## src/rtl/fp_add_sub_unit.sv

```systemverilog
// Multi-cycle parametrised floating-point adder/subtractor with start/done handshake.
// Define FP_SPECIAL_CASES_EN to decode Inf/NaN operands and return Inf on overflow.
module fp_add_sub_unit #(
  parameter int unsigned EXP_W = 8,
  parameter int unsigned MAN_W = 23
) (
  input  logic                 clk,
  input  logic                 reset_n,
  input  logic                 start,
  input  logic                 op_sub,
  input  logic [EXP_W+MAN_W:0] a,
  input  logic [EXP_W+MAN_W:0] b,
  output logic                 busy,
  output logic                 done,
  output logic [EXP_W+MAN_W:0] result,
  output logic                 flag_ovf,
  output logic                 flag_unf,
  output logic                 flag_zero
);

  localparam int unsigned W  = EXP_W + MAN_W + 1;
  localparam int unsigned XW = MAN_W + 4;  // hidden, frac, G, R, S
  localparam int unsigned SW = MAN_W + 5;  // carry + XW
  localparam logic [EXP_W:0] EXP_ONES = {1'b0, {EXP_W{1'b1}}};
  localparam logic [EXP_W:0] EXP_ONE  = (EXP_W + 1)'(1);

  typedef enum logic [2:0] {IDLE, ALIGN, ADD, NORM, ROUND, DONE} state_t;

  state_t state, state_n;

  logic [W-1:0]    a_r, b_r;
  logic            op_r;
  logic [EXP_W:0]  exp_r;
  logic            sign_r, eff_sub_r;
  logic [XW-1:0]   big_r, small_r;
  logic [SW-1:0]   sum_r;
  logic [W-1:0]    res_p;
  logic            ovf_p, unf_p, zero_p;

  // Alignment datapath, evaluated from the captured operands
  logic                   sa, sb, za, zb, a_big;
  logic [EXP_W-1:0]       ea, eb, e_big, e_small;
  logic [EXP_W+MAN_W-1:0] mag_a, mag_b;
  logic [XW-1:0]          x_a, x_b, x_big, x_small, x_shift;
  logic [31:0]            diff;

  always_comb begin
    sa      = a_r[W-1];
    sb      = b_r[W-1] ^ op_r;
    ea      = a_r[W-2:MAN_W];
    eb      = b_r[W-2:MAN_W];
    za      = (ea == '0);
    zb      = (eb == '0);
    mag_a   = za ? '0 : a_r[W-2:0];
    mag_b   = zb ? '0 : b_r[W-2:0];
    x_a     = za ? '0 : {1'b1, a_r[MAN_W-1:0], 3'b000};
    x_b     = zb ? '0 : {1'b1, b_r[MAN_W-1:0], 3'b000};
    a_big   = (mag_a >= mag_b);
    e_big   = a_big ? ea : eb;
    e_small = a_big ? eb : ea;
    x_big   = a_big ? x_a : x_b;
    x_small = a_big ? x_b : x_a;
    diff    = 32'(e_big) - 32'(e_small);
    if (diff >= 32'(XW - 1))
      x_shift = {{(XW-1){1'b0}}, |x_small};
    else
      x_shift = (x_small >> diff)
              | {{(XW-1){1'b0}}, |(x_small & ~({XW{1'b1}} << diff))};
  end

  logic         special;
  logic [W-1:0] spec_res;
  logic [W-1:0] ovf_res;

`ifdef FP_SPECIAL_CASES_EN
  logic a_ones, b_ones, is_nan;
  always_comb begin
    a_ones  = &ea;
    b_ones  = &eb;
    special = a_ones | b_ones;
    is_nan  = (a_ones & |a_r[MAN_W-1:0]) | (b_ones & |b_r[MAN_W-1:0])
            | (a_ones & b_ones & (sa ^ sb));
    if (is_nan)
      spec_res = {1'b0, {EXP_W{1'b1}}, 1'b1, {(MAN_W-1){1'b0}}};
    else if (a_ones)
      spec_res = {sa, {EXP_W{1'b1}}, {MAN_W{1'b0}}};
    else
      spec_res = {sb, {EXP_W{1'b1}}, {MAN_W{1'b0}}};
  end
  assign ovf_res = {sign_r, {EXP_W{1'b1}}, {MAN_W{1'b0}}};
`else
  assign special  = 1'b0;
  assign spec_res = '0;
  assign ovf_res  = {sign_r, {(EXP_W-1){1'b1}}, 1'b0, {MAN_W{1'b1}}};
`endif

  // Magnitude add/subtract; big_r >= small_r so the difference never goes negative
  logic [SW-1:0] sum_c;
  always_comb begin
    if (eff_sub_r)
      sum_c = {1'b0, big_r} - {1'b0, small_r};
    else
      sum_c = {1'b0, big_r} + {1'b0, small_r};
  end

  // Round to nearest even on G/R/S
  logic [MAN_W:0]   mant;
  logic             rnd_inc;
  logic [MAN_W+1:0] m_rnd;
  logic [EXP_W:0]   e_rnd;
  logic [MAN_W-1:0] frac_rnd;
  logic             ovf_c;
  logic [W-1:0]     norm_res;

  always_comb begin
    mant     = sum_r[SW-2:3];
    rnd_inc  = sum_r[2] & (sum_r[1] | sum_r[0] | mant[0]);
    m_rnd    = {1'b0, mant} + (MAN_W + 2)'(rnd_inc);
    e_rnd    = exp_r + (EXP_W + 1)'(m_rnd[MAN_W+1]);
    frac_rnd = m_rnd[MAN_W+1] ? m_rnd[MAN_W:1] : m_rnd[MAN_W-1:0];
    ovf_c    = (e_rnd >= EXP_ONES);
    norm_res = {sign_r, e_rnd[EXP_W-1:0], frac_rnd};
  end

  always_comb begin
    state_n = state;
    case (state)
      IDLE:  if (start) state_n = ALIGN;
      ALIGN: state_n = special ? DONE : ADD;
      ADD:   state_n = (sum_c == '0) ? DONE : NORM;
      NORM: begin
        if (sum_r[SW-1] || sum_r[SW-2]) state_n = ROUND;
        else if (exp_r == EXP_ONE)      state_n = DONE;
      end
      ROUND: state_n = DONE;
      DONE:  state_n = IDLE;
      default: state_n = IDLE;
    endcase
  end

  always_ff @(posedge clk or negedge reset_n) begin
    if (!reset_n) begin
      state <= IDLE;
      busy  <= 1'b0;
      done  <= 1'b0;
    end else begin
      state <= state_n;
      done  <= (state == DONE);
      // busy covers the done cycle; a start taken in that cycle keeps it high
      busy  <= ((state == IDLE) && start) || (busy && !done);
    end
  end

  always_ff @(posedge clk or negedge reset_n) begin
    if (!reset_n) begin
      a_r       <= '0;
      b_r       <= '0;
      op_r      <= 1'b0;
      exp_r     <= '0;
      sign_r    <= 1'b0;
      eff_sub_r <= 1'b0;
      big_r     <= '0;
      small_r   <= '0;
      sum_r     <= '0;
      res_p     <= '0;
      ovf_p     <= 1'b0;
      unf_p     <= 1'b0;
      zero_p    <= 1'b0;
      result    <= '0;
      flag_ovf  <= 1'b0;
      flag_unf  <= 1'b0;
      flag_zero <= 1'b0;
    end else begin
      case (state)
        IDLE: if (start) begin
          a_r    <= a;
          b_r    <= b;
          op_r   <= op_sub;
          ovf_p  <= 1'b0;
          unf_p  <= 1'b0;
          zero_p <= 1'b0;
        end
        ALIGN: begin
          if (special) res_p <= spec_res;
          exp_r     <= {1'b0, e_big};
          sign_r    <= a_big ? sa : sb;
          eff_sub_r <= sa ^ sb;
          big_r     <= x_big;
          small_r   <= x_shift;
        end
        ADD: begin
          if (sum_c == '0) begin
            res_p  <= '0;
            zero_p <= 1'b1;
          end
          sum_r <= sum_c;
        end
        NORM: begin
          if (sum_r[SW-1]) begin
            sum_r <= {1'b0, sum_r[SW-1:2], sum_r[1] | sum_r[0]};
            exp_r <= exp_r + EXP_ONE;
          end else if (!sum_r[SW-2]) begin
            if (exp_r == EXP_ONE) begin
              res_p  <= {sign_r, {(W-1){1'b0}}};
              unf_p  <= 1'b1;
              zero_p <= 1'b1;
            end else begin
              sum_r <= sum_r << 1;
              exp_r <= exp_r - EXP_ONE;
            end
          end
        end
        ROUND: begin
          res_p <= ovf_c ? ovf_res : norm_res;
          ovf_p <= ovf_c;
        end
        DONE: begin
          result    <= res_p;
          flag_ovf  <= ovf_p;
          flag_unf  <= unf_p;
          flag_zero <= zero_p;
        end
        default: ;
      endcase
    end
  end

endmodule

```

## config.mk

```make
export PLATFORM = ihp-sg13g2
export DESIGN_NAME = fp_add_sub_unit
export DESIGN_NICKNAME = d
export VERILOG_FILES = /design/src/rtl/fp_add_sub_unit.sv
export SDC_FILE = /design/constraint.sdc
export NUM_CORES = 1
export LEC_CHECK = 0
export BUFFER_PORTS_ARGS = -buffer_cell sg13g2_buf_2
export CORE_ASPECT_RATIO = 0.8
export CORE_MARGIN = 20
export CORE_UTILIZATION = 55
export CTS_BUF_LIST = sg13g2_buf_8
export CTS_CLUSTER_DIAMETER = 50
export CTS_CLUSTER_SIZE = 4
export DETAILED_ROUTE_END_ITERATION = 8
export PLACE_DENSITY = 0.86
export SYNTH_ARGS = -nofsm -noshare
export SYNTH_HDL_FRONTEND = slang
export SYNTH_SLANG_ARGS = --single-unit
```

## constraint.sdc

```tcl
create_clock -name clk -period 6 [get_ports clk]
set_input_delay 1.2 -clock clk [delete_from_list [all_inputs] [get_ports clk]]
set_output_delay 1.2 -clock clk [all_outputs]
set_load 0.005 [all_outputs]
```

==> flow_results.org, run 1 <==
** Critical path
- Worst Path Arrival :: around 4.5 ns
- The worst setup path is of the flip-flop to flip-flop kind.
- Of all nets on the critical path, the largest fanout is 8.
- For the worst setup path, the data required time is 6.19 ns.
- The worst setup path is captured at a flip-flop.
- STA classifies the critical path startpoint as a flip-flop.

** Die
- The die is 313 um wide.
- Total die area :: 80900 um^2
- Count of standard-cell rows :: 57
- Die height :: between 200 and 300 um
- Initial Util :: 55.9%
- Floorplan Core Area :: 58700 um^2
- For this design the top-level I/O count stands at 105.
- For this floorplan the total number of well-tap instances is 0.

** Global routing
- Summed over all layers, the global routing overflow is 0.
- The number of antenna violations at the first check in global routing came to 0.
- The first global-routing pass estimated 107000 um of wire.
- Pin count of the biggest net entering global routing :: 17
- Vias in the first global route :: 16300
- Total Routing Usage GR :: roughly a tenth

** Synthesis
- Number of nets produced by synthesis :: 2318
- After technology mapping, the gate count stands at 2250.
- The most used flip-flop cell after synthesis is dfrbpq_1.
- In this run the mean area of a mapped cell was 14.6 um^2.
- Synth Cell Area :: 32800 um^2
- Most frequently used cell type in the post-synthesis netlist :: o21ai_1
- Summed over all instances, the cell type with the most area after synthesis is dfrbpq_1.
- Largest cells by area after synthesis :: dfrbpq_1 34%, mux2_1 12%, o21ai_1 8.4%, nand2_1 4.1%, buf_1 4.0%
- For this run, the number of Yosys warnings is 1.
- Synth Register Bits :: 230
- Portion of synthesized cell area occupied by the leading cell type :: 34.3%
- Most instantiated cells after synthesis :: 303 x o21ai_1, 230 x dfrbpq_1, 210 x mux2_1
- Distinct cell type count of the synthesized netlist :: 42
- Fraction of the yosys area taken by sequential cells :: approximately 34%

** Status
- Violated checks :: max-fanout violations
- The run finished, with violations left.

** Flow run
- Max-cap violations in this run came to 0.

** Detailed routing
- First-pass iteration count of the detailed router :: 5
- Summed over all nets, wire length on Metal4 after detailed routing comes to roughly 4400 um.
- Post-route DRC :: 0
- Detailed routing placed a total of 31800 um of wire on Metal3.
- Detailed routing inserted a total of 16700 vias.
- After the first detailed-routing iteration, the DRC count stood at 1169.
- Once detail routing completed, the nets flagged for antenna violations numbered 0.
- Final routed wirelength across all metal layers :: 67300 um
- Length of routed wiring on Metal2 :: 31000 um
- Drt via density :: 7.16
- WL per Instance :: 28.9 um

** Clock network
- Buffers inserted during clock tree synthesis total 77.
- CTS clock-pin slew for the worst setup and hold paths :: 0.02 ns
- TritonCTS built the clock tree.
- After clock tree synthesis, the repair step resized 0 gates.
- Clock latency on the worst-skew pair, taken at its later pin, is 0.33 ns.
- CTS placed an instance of buf_8 at the clock tree root.
- Number of H-tree levels :: 4
- Post-CTS Hold Fix Bufs :: 0
- Number of sinks handled by clock tree synthesis :: 230
- Post-CTS repair timing setup buffer count :: 0
- In this run the deepest clock path goes through 3 buffers.

** Timing
- Worst slew margin relative to its limit :: 76.8%
- Tmin final :: 4.27 ns
- Setup violations remaining at the end of the flow were counted as 0.
- Clock skew on the completed layout was measured at 0.0134 ns.
- Worst Tran Pin Value :: 0.582 ns
- Crit share post-route :: 71.1%
- Max Transition Viols Final :: 0
- Setup repair after global routing left no endpoint under its margin.
- Highest achievable clock rate :: 0.234 GHz
- Number of max-fanout violations in the final report :: 1
- Number of failing hold endpoints at the final stage :: 0
- Setup TNS :: 0 ns

** Placement
- Placed wire-length estimate after detailed placement :: 53000 um
- The count of buffers added on input and output ports is 104.
- Final weighted congestion in routability-driven placement :: between 0.5 and 0.6

** Min path
- The tightest min-delay check is of the flip-flop to flip-flop type.

** Final layout
- The post-route netlist has 9.71% of its cells at a drive strength greater than 1.
- Number of antenna repair diodes :: 0
- Area added between synthesis and finish :: 3.78%
- In the final design database the tool counted between 2000 and 2500 nets.
==> cell families (layout without fill, tap and decap cells) <==
group | after synthesis | after routing | synth area share [%]
AO/OA/AOI/OAI | 562 | 562 | 17.1
multiplexers | 218 | 218 | 12.5
buffers and inverters | 384 | 462 | 10.6
XOR/XNOR | 109 | 109 | 4.82
AND/OR/NAND/NOR | 747 | 747 | 20.6
flip-flops | 230 | 230 | 34.3
==> final timing paths <==
kind                       cells after the start     endpoint       start  slack [ns]
min reg2reg                                    1         busy        done        0.27
max                                           19    res_p[18]  small_r[1]        1.73
max reg2reg                                   19    res_p[18]  small_r[1]        1.73
min in group asynchronous                      1      b_r[26]     reset_n        1.13
min                                            1         busy        done        0.27
max in group asynchronous                      7  small_r[16]     reset_n        3.44
==> registers in the layout (all words and copies together) (netlist names), 3 cells and up <==
register and count:
a_r 32, b_r 32, big_r 24, exp_r 9, res_p 32, result 32, small_r 27, state 3
sum_r 28
==> layout by cell type, fill, tap and decap left out, types with 79 or more instances in the layout <==
cell type,netlist,final
a21oi_1,93,93
a22oi_1,88,88
buf_1,181,192
buf_2,63,104
buf_8,17,81
dfrbpq_1,230,230
inv_1,77,79
mux2_1,210,210
nand2_1,187,187
nor2_1,129,129
o21ai_1,303,303
==> layer usage <==
| layer | share of wire, % | vias up | global-route usage, % |
|---|---|---|---|
| Metal1 | - | 8107 | - |
| Metal2 | 46 | 7759 | 24.9 |
| Metal3 | 47 | 794 | 18.1 |
| Metal4 | 6.5 | 20 | 0.445 |
| Metal5 | 0.15 | - | 0 |
==> final cells by class <==
type | instances | area, um^2
Fill cell | 3073 | 24700
Inverter | 79 | 434
Sequential cell | 230 | 11300
Multi-Input combinational cell | 1636 | 18100
Timing Repair Buffer | 296 | 2340
Clock inverter | 6 | 39.9
Clock buffer | 81 | 1910
==> critical path: stages (launching register included) <==
cell and delay (ns):
dfrbpq_1 0.22, nor4_2 0.30, buf_1 0.23, or4_1 0.12
nand4_1 0.21, nor2_1 0.20, o21ai_1 0.26, and2_2 0.16
a21oi_2 0.10, o21ai_1 0.12, a221oi_1 0.41, a221oi_1 0.29
nor3_2 0.18, nor3_2 0.09, o21ai_1 0.12, nand4_1 0.27
nor3_2 0.30, buf_1 0.23, buf_1 0.21, o21ai_1 0.10
==> through the flow <==
| step | setup slack, ns | instances | utilization [%] | hold WS [ns] | instance area (um^2) |
|---|---|---|---|---|---|
| 2_1_floorplan | 2.95 | 2250 | - | 0.259 | 32800 |
| 3_3_place_gp | 2.08 | 2241 | 54.6 | 0.268 | 32100 |
| 3_5_place_dp | 1.81 | 2241 | 54.6 | 0.265 | 32100 |
| 4_1_cts | 1.81 | 2328 | 58.0 | 0.281 | 34000 |
| 5_1_grt | 1.40 | 2328 | 58.0 | 0.300 | 34000 |
| 6_report | 1.73 | 2328 | 58.0 | 0.273 | 34000 |
Power of run 1 is left out: the tool's default activity adds up to more than one toggle a clock period on the data nets, which glitch-free logic cannot reach.
==> run 2: changes to the inputs <==
==> constraint.sdc (replaced) <==
create_clock -name clk -period 4.3 [get_ports clk]
set_input_delay 0.86 -clock clk [delete_from_list [all_inputs] [get_ports clk]]
set_output_delay 0.86 -clock clk [all_outputs]
set_load 0.005 [all_outputs]
==> flow_results.org, run 2 (synthesis gave the netlist of run 1 again) <==
** Status
- The run finished, with violations left.
- The final reports fail on max-fanout violations.

** Final layout
- Area added between synthesis and finish :: 4.14%
- Core Util, Final :: between 50% and 60%
- Share of final-layout standard cells stronger than drive strength 1 :: 9.86%
- Commonest non-fill, non-tap cells in the layout :: 303 x o21ai_1, 230 x dfrbpq_1, 210 x mux2_1
- Finished Cell Area :: 34200 um^2
- At the end of the flow, the number of nets in the layout was approximately 2400.
- Number of antenna repair diodes :: 0
- Most common cell after layout, fill and taps aside :: o21ai_1

** Die
- # Taps :: 0
- The die is between 300 and 400 um wide.
- The core region is 58700 um^2.
- The die covers between 80000 and 90000 um^2.
- Count of standard-cell rows :: 57
- Ports :: 105
- Once the floorplan was initialized, standard cells occupied 55.9% of the core.
- Measured along the y axis, the die boundary spans 258 um.

** Detailed routing
- Before antenna repair, the detailed router went through 6 iterations.
- WL per Instance :: roughly 29 um
- Wires add up to 68300 um.
- Count of vias placed by the detailed router :: 16800
- In this run, the number of DRC markers left after iteration 0 of detailed routing was 1290.
- After detailed routing, the number of vias per cell comes to 7.18.
- After detailed routing, the number of remaining DRC violations is 0.
- In this run the remaining antenna-violating nets after routing total 0.

** Timing
- For the pin with the worst max-slew slack, the measured transition is about 0.47 ns.
- Setup repair after global routing left no endpoint under its margin.
- The worst pin sits at a relative slew slack of 81.4%.
- Crit share post-route :: 90.3%
- The max-fanout violation count came to 1.
- On the final layout, the worst clock skew is 0.0120 ns.
- Highest achievable clock rate :: 0.258 GHz
- Subtracting the final worst setup slack from the clock period gives 3.88 ns.
- Setup TNS :: 0 ns
- Number of failing hold endpoints at the final stage :: 0
- Setup violations remaining at the end of the flow were counted as 0.
- The max-slew violation total from the final report came to 0.

** Global routing
- Grt total ovfl :: 0
- Total Routing Usage GR :: 10.9%
- Entering global routing, the biggest net connects 17 pins.
- The number of antenna violations at the first check in global routing is 0.
- Vias in the first global route :: 16400
- The first global-routing pass estimated 108000 um of wire.

** Critical path
- The worst setup path is of the flip-flop to flip-flop kind.
- STA puts the critical path data required time at between 4 and 5 ns.
- Buf/Inv on CP :: 3
- Startpoint class of the critical path :: flip-flop
- For this design, the slowest cell found on the critical path is a221oi_1.
- CP Cell Sequence :: buf_1 > nor4_2 > buf_1 > nand4_1 > nand4_1 > nor2_1 > o21ai_1 > and2_2 > a21oi_2 > nor4_2 > a221oi_1 > a221oi_1 > or3_1 > a221oi_1 > o21ai_1 > nand4_1 > nor2_2 > buf_1 > o21ai_1
- Slowest cell delay on critical path :: 0.34 ns
- The worst setup path is captured at a flip-flop.
- Broken down by cell family, the worst path's largest delay share belongs to simple AND/OR/NAND/NOR gates.
- Biggest fanout along the worst timing path :: 8
- Worst Path Arrival :: 4.07 ns

** Clock network
- The clock tree synthesis step divided the H-tree into 4 levels.
- Clock tree synthesis selected as its root buffer the cell buf_8.
- CTS Buf Count :: 78
- Clock latency of the later-clocked register in the worst-skew pair :: 0.33 ns
- TritonCTS clock tree :: done
- Max Root-Sink Buffers :: 3
- Number of sinks handled by clock tree synthesis :: 230
- Clock-pin slew was measured on the worst setup and hold paths at 0.02 ns.

** Placement
- Number of buffers inserted by port buffering :: 104
- Cell area after placement :: 32200 um^2
- The congestion estimate from routability-driven global placement came to 0.563.
- Placed wire-length estimate after detailed placement :: approximately 54000 um

** Min path
- Class of the tightest hold or removal check :: flip-flop to flip-flop

** Flow run
- Max Cap Viol :: 0
-- run 2: cell types whose count changed in the layout (fill, tap and decap cells not counted), sizes merged --
cell | previous run | this run
buf | 377 | 387
inv | 85 | 89
-- run 2: final timing paths --
check / endpoint / slack (ns) / cells past startpoint / start
min in group asynchronous: exp_r[2] / 0.77 / 1 / reset_n
worst max-delay path: res_p[4] / 0.42 / 19 / small_r[3]
worst max register to register: res_p[4] / 0.42 / 19 / small_r[3]
max in group asynchronous: small_r[3] / 2.49 / 6 / reset_n
worst min-delay path: busy / 0.28 / 1 / done
worst min register to register: busy / 0.28 / 1 / done
-- run 2: final cells by class --
cell class	instances	area, um^2
inverters	79	434
fillers	3055	24600
multi-input cells	1636	18100
flip-flops and latches	230	11300
repair buffers	306	2430
clock inverters	10	61.7
clock buffers	81	1910
-- run 2: layer usage --
metal	wire length [um]	vias to the layer above	GRT usage (%)
Metal2	31500	7782	25.7
Metal4	4610	21	0.455
Metal5	85	-	0
Metal3	32100	852	18.2
Metal1	-	8149	-
-- run 2: worst reg2reg max path, stage by stage (launching register included) --
cell and delay [ns]:
dfrbpq_1 0.18, buf_1 0.15, nor4_2 0.28, buf_1 0.23, nand4_1 0.16, nand4_1 0.13, nor2_1 0.10, o21ai_1 0.33
and2_2 0.21, a21oi_2 0.05, nor4_2 0.18, a221oi_1 0.18, a221oi_1 0.34, or3_1 0.21, a221oi_1 0.09, o21ai_1 0.11
nand4_1 0.25, nor2_2 0.24, buf_1 0.22, o21ai_1 0.10
-- run 2: metrics by stage --
| step | setup slack [ns] | hold slack [ns] | cells |
|---|---|---|---|
| 6_report | 0.418 | 0.278 | 2342 |
| 5_1_grt | 0.0946 | 0.299 | 2342 |
| 4_1_cts | 0.393 | 0.279 | 2339 |
| 3_5_place_dp | 0.423 | 0.272 | 2248 |
| 3_3_place_gp | 0.666 | 0.261 | 2248 |
| 2_1_floorplan | 1.25 | 0.259 | 2250 |
-- run 2: repair_timing --
action / CTS / global route
gates resized for setup: 0 / 0
hold buffers: 0 / 0
setup buffers: 0 / 3
endpoints found under the setup margin: 0 / 4
Power of run 2 is left out for the same reason.
==> run 3: changes to the inputs <==
--- a/config.mk
+++ b/config.mk
@@ -5,6 +5,7 @@
 export SDC_FILE = /design/constraint.sdc
 export NUM_CORES = 1
 export LEC_CHECK = 0
+export ABC_AREA = 1
 export BUFFER_PORTS_ARGS = -buffer_cell sg13g2_buf_2
 export CORE_ASPECT_RATIO = 0.8
 export CORE_MARGIN = 20
@@ -13,7 +14,7 @@
 export CTS_CLUSTER_DIAMETER = 50
 export CTS_CLUSTER_SIZE = 4
 export DETAILED_ROUTE_END_ITERATION = 8
-export PLACE_DENSITY = 0.86
+export PLACE_DENSITY = 0.87
 export SYNTH_ARGS = -nofsm -noshare
 export SYNTH_HDL_FRONTEND = slang
 export SYNTH_SLANG_ARGS = --single-unit
==> flow_results.org, run 3 <==
** Clock network
- TritonCTS built the clock tree.
- Post-CTS Hold Fix Bufs :: 0
- Max Root-Sink Buffers :: 3
- The tree built by TritonCTS fans out to 230 sinks.
- CTS Buf Count :: 76
- After clock tree synthesis, the clock-pin slew on the worst setup and hold paths is 0.02 ns.
- The tree is rooted in a buf_8.
- The H-tree generated during clock tree synthesis spans 4 levels.
- Clock latency on the worst-skew pair, taken at its later pin, is 0.32 ns.

** Synthesis
- After synthesis, flip-flops and latches occupy 40.1% of the total area.
- Largest cells by area after synthesis :: dfrbpq_1 40%, nand2_1 8.4%, mux2_1 5.7%, a21oi_1 5.1%, o21ai_1 5.0%
- The number of different library cells used by synthesis comes to 37.
- For this run, the number of Yosys warnings is 1.
- Summed over all instances, the cell type with the most area after synthesis is dfrbpq_1.
- Mean post-synth cell area :: between 10 and 15 um^2
- Counting every instance in the synthesized netlist gives 2033.
- The number of nets handed over by synthesis was 2101.
- Summing every instance area after synthesis gives ~28000 um^2.
- Most frequently used flop master after synthesis :: dfrbpq_1
- Most instantiated cells after synthesis :: 324 x nand2_1, 230 x dfrbpq_1, 202 x inv_1
- Synth Register Bits :: 230
- Most frequently used cell type in the post-synthesis netlist :: nand2_1
- Summed over its instances, the top area cell type makes up 40.1% of the synthesized netlist area.

** Detailed routing
- Dividing the detail-routed wire length by the instance count gives 26.0 um.
- Length of routed wiring on Metal2 :: 28100 um
- In this run the top signal layer used is Metal5.
- Count of vias placed by the detailed router :: 14600
- Post-detailed-route count of antenna-violating nets :: 0
- In the detailed route, the total length drawn on Metal3 is 26200 um.
- Initial DRC count :: 1020
- Drt via density :: 6.49
- Final routed wirelength across all metal layers :: 58600 um
- Post-route DRC :: 0
- Total length of routed Metal4 wires :: approximately 3700 um
- For this run, the detailed router's first-pass iteration total came to 5.

** Placement
- Number of buffers inserted by port buffering :: 104
- Placed wire-length estimate after detailed placement :: about 46000 um
- Counting tap cells, the placed design contains a total of 2159 instances.
- The congestion estimate from routability-driven global placement came to 0.559.
- Minimum setup slack after placement :: between 0.2 and 0.3 ns
- Cell area after placement :: 28600 um^2

** Timing
- Number of failing hold endpoints at the final stage :: 0
- The final critical path takes up 92.0% of the cycle.
- After layout, the worst setup slack is between 0.3 and 0.4 ns.
- Max Transition Viols Final :: 0
- For this run, the top clock speed supported by timing is 0.253 GHz.
- Worst Tran Pin Value :: 0.465 ns
- Setup repair after global routing missed its margin :: no
- Headroom to the max-slew limit came out at 81.4%.
- For the final routed database, the setup TNS stands at 0 ns.
- Endpoints failing setup :: 0
- The routed design could run at a clock period as short as 3.96 ns.
- Maximum clock skew at final layout :: 0.0113 ns
- The max-fanout violation count was 1.

** Global routing
- The first global-routing pass estimated ~90000 um of wire.
- The number of global-route vias before repair was 14300.
- Grt total ovfl :: 0
- Pin count of the biggest net entering global routing :: 17
- Across every metal layer, demand over resource in global routing totals 10.7%.
- Initial antenna violation count :: 0

** Die
- Total die area :: 71000 um^2
- Floorplan Core Area :: 49600 um^2
- The floorplan has 52 rows.
- Horizontal die dimension :: 293 um
- Initial Util :: 56.7%
- The flow inserted 0 tap cells.
- Die height :: ~240 um
- Ports :: 105

** Final layout
- Area added between synthesis and finish :: 9.04%
- Number of antenna repair diodes :: 0
- In the final design database the tool counted about 2300 nets.
- Finished Cell Area :: 30700 um^2
- Commonest non-fill, non-tap cells in the layout :: 324 x nand2_1, 230 x dfrbpq_1, 204 x inv_1
- Share of final-layout standard cells stronger than drive strength 1 :: 14.7%
- Leaving out fill and tap cells, the most frequent cell in the layout is nand2_1.
- The finished layout holds around 2300 standard cells, fillers aside.
- The layout has roughly 2500 filler cells.

** Status
- Violated checks :: max-fanout violations
- The flow ran to the end, but the final reports show violations.

** Critical path
- Slowest cell delay on critical path :: 0.22 ns
- The worst setup path is launched from a flip-flop.
- By instance count, the cell type seen most on the critical path is nand2_1.
- The slowest stage of the critical path is the dfrbpq_1 cell.
- The critical path in this run is classified as flip-flop to flip-flop.
- The number of cells on the worst reg-to-reg path is 39.
- STA classifies the critical path endpoint as a flip-flop.
- The worst register-to-register path begins at b_r[23].
- Setup slack on the worst reg-to-reg path comes out at between 0.3 and 0.4 ns.
- Biggest fanout along the worst timing path :: 8
- For the worst setup path, the data required time is roughly 4.5 ns.
- Endpoint of the worst register-to-register path :: small_r[1]
- Worst Path Arrival :: slightly above 4 ns

** Min path
- Along the worst hold path, the cell count comes to 1.
- In this run the worst hold path is classified as flip-flop to flip-flop.
- The worst hold path terminates at busy.
- The startpoint identified for the worst hold timing path is done.

** Flow run
- Across the run, the number of max-cap violations was 0.
run 3: metrics by stage:
step	hold slack (ns)	utilization, %
5_1_grt	0.298	61.8
6_report	0.277	61.8
3_5_place_dp	0.281	57.7
2_1_floorplan	0.259	-
3_3_place_gp	0.273	57.7
4_1_cts	0.283	61.6
run 3: repair_timing:
action / 4_1_cts / 5_1_grt
setup endpoints to repair: 0 / 30
gates resized for setup: 0 / 6
setup buffers: 0 / 10
run 3: worst max path at each step:
stage / from / to / slack [ns] / cells past startpoint
final: b_r[23] / small_r[1] / 0.34 / 39
after CTS: small_r[0] / res_p[21] / 0.27 / 28
after global placement: b_r[23] / small_r[1] / 0.53 / 39
after floorplan: small_r[0] / res_p[21] / 1.21 / 33
after detailed placement: b_r[23] / small_r[1] / 0.29 / 39
after global routing: b_r[23] / small_r[1] / 0.02 / 39
run 3: logic make-up (layout without fill, tap and decap cells):
kind of cell,Yosys count,in the layout,synth area share (%)
flip-flops,230,230,40.1
AO/OA/AOI/OAI,425,425,14.9
buffers and inverters,360,581,10.1
XOR/XNOR,76,76,3.92
multiplexers,88,88,5.68
AND/OR/NAND/NOR,854,854,25.3
run 3: metal layers:
| metal | track usage, % | up-vias |
|---|---|---|
| Metal5 | 0.306 | - |
| Metal4 | 0.232 | 22 |
| Metal3 | 17.2 | 677 |
| Metal2 | 26.0 | 6626 |
| Metal1 | - | 7303 |
run 3: critical path: cells and delay by family (launching register included):
kind	cells	cell delay, ns
compound gates	5	0.45
flops	1	0.22
simple gates	28	2.27
buf+inv	6	0.88
run 3: layout make-up:
cell class,instances,area (um^2),share of cell area [%]
Multi-Input combinational cell,1443,14000,45.7
Sequential cell,230,11300,36.7
Timing Repair Buffer,277,2220,7.25
Clock buffer,81,1910,6.23
Inverter,219,1230,4.01
Clock inverter,4,25.4,0.0828
Power of run 3 is left out for the same reason.
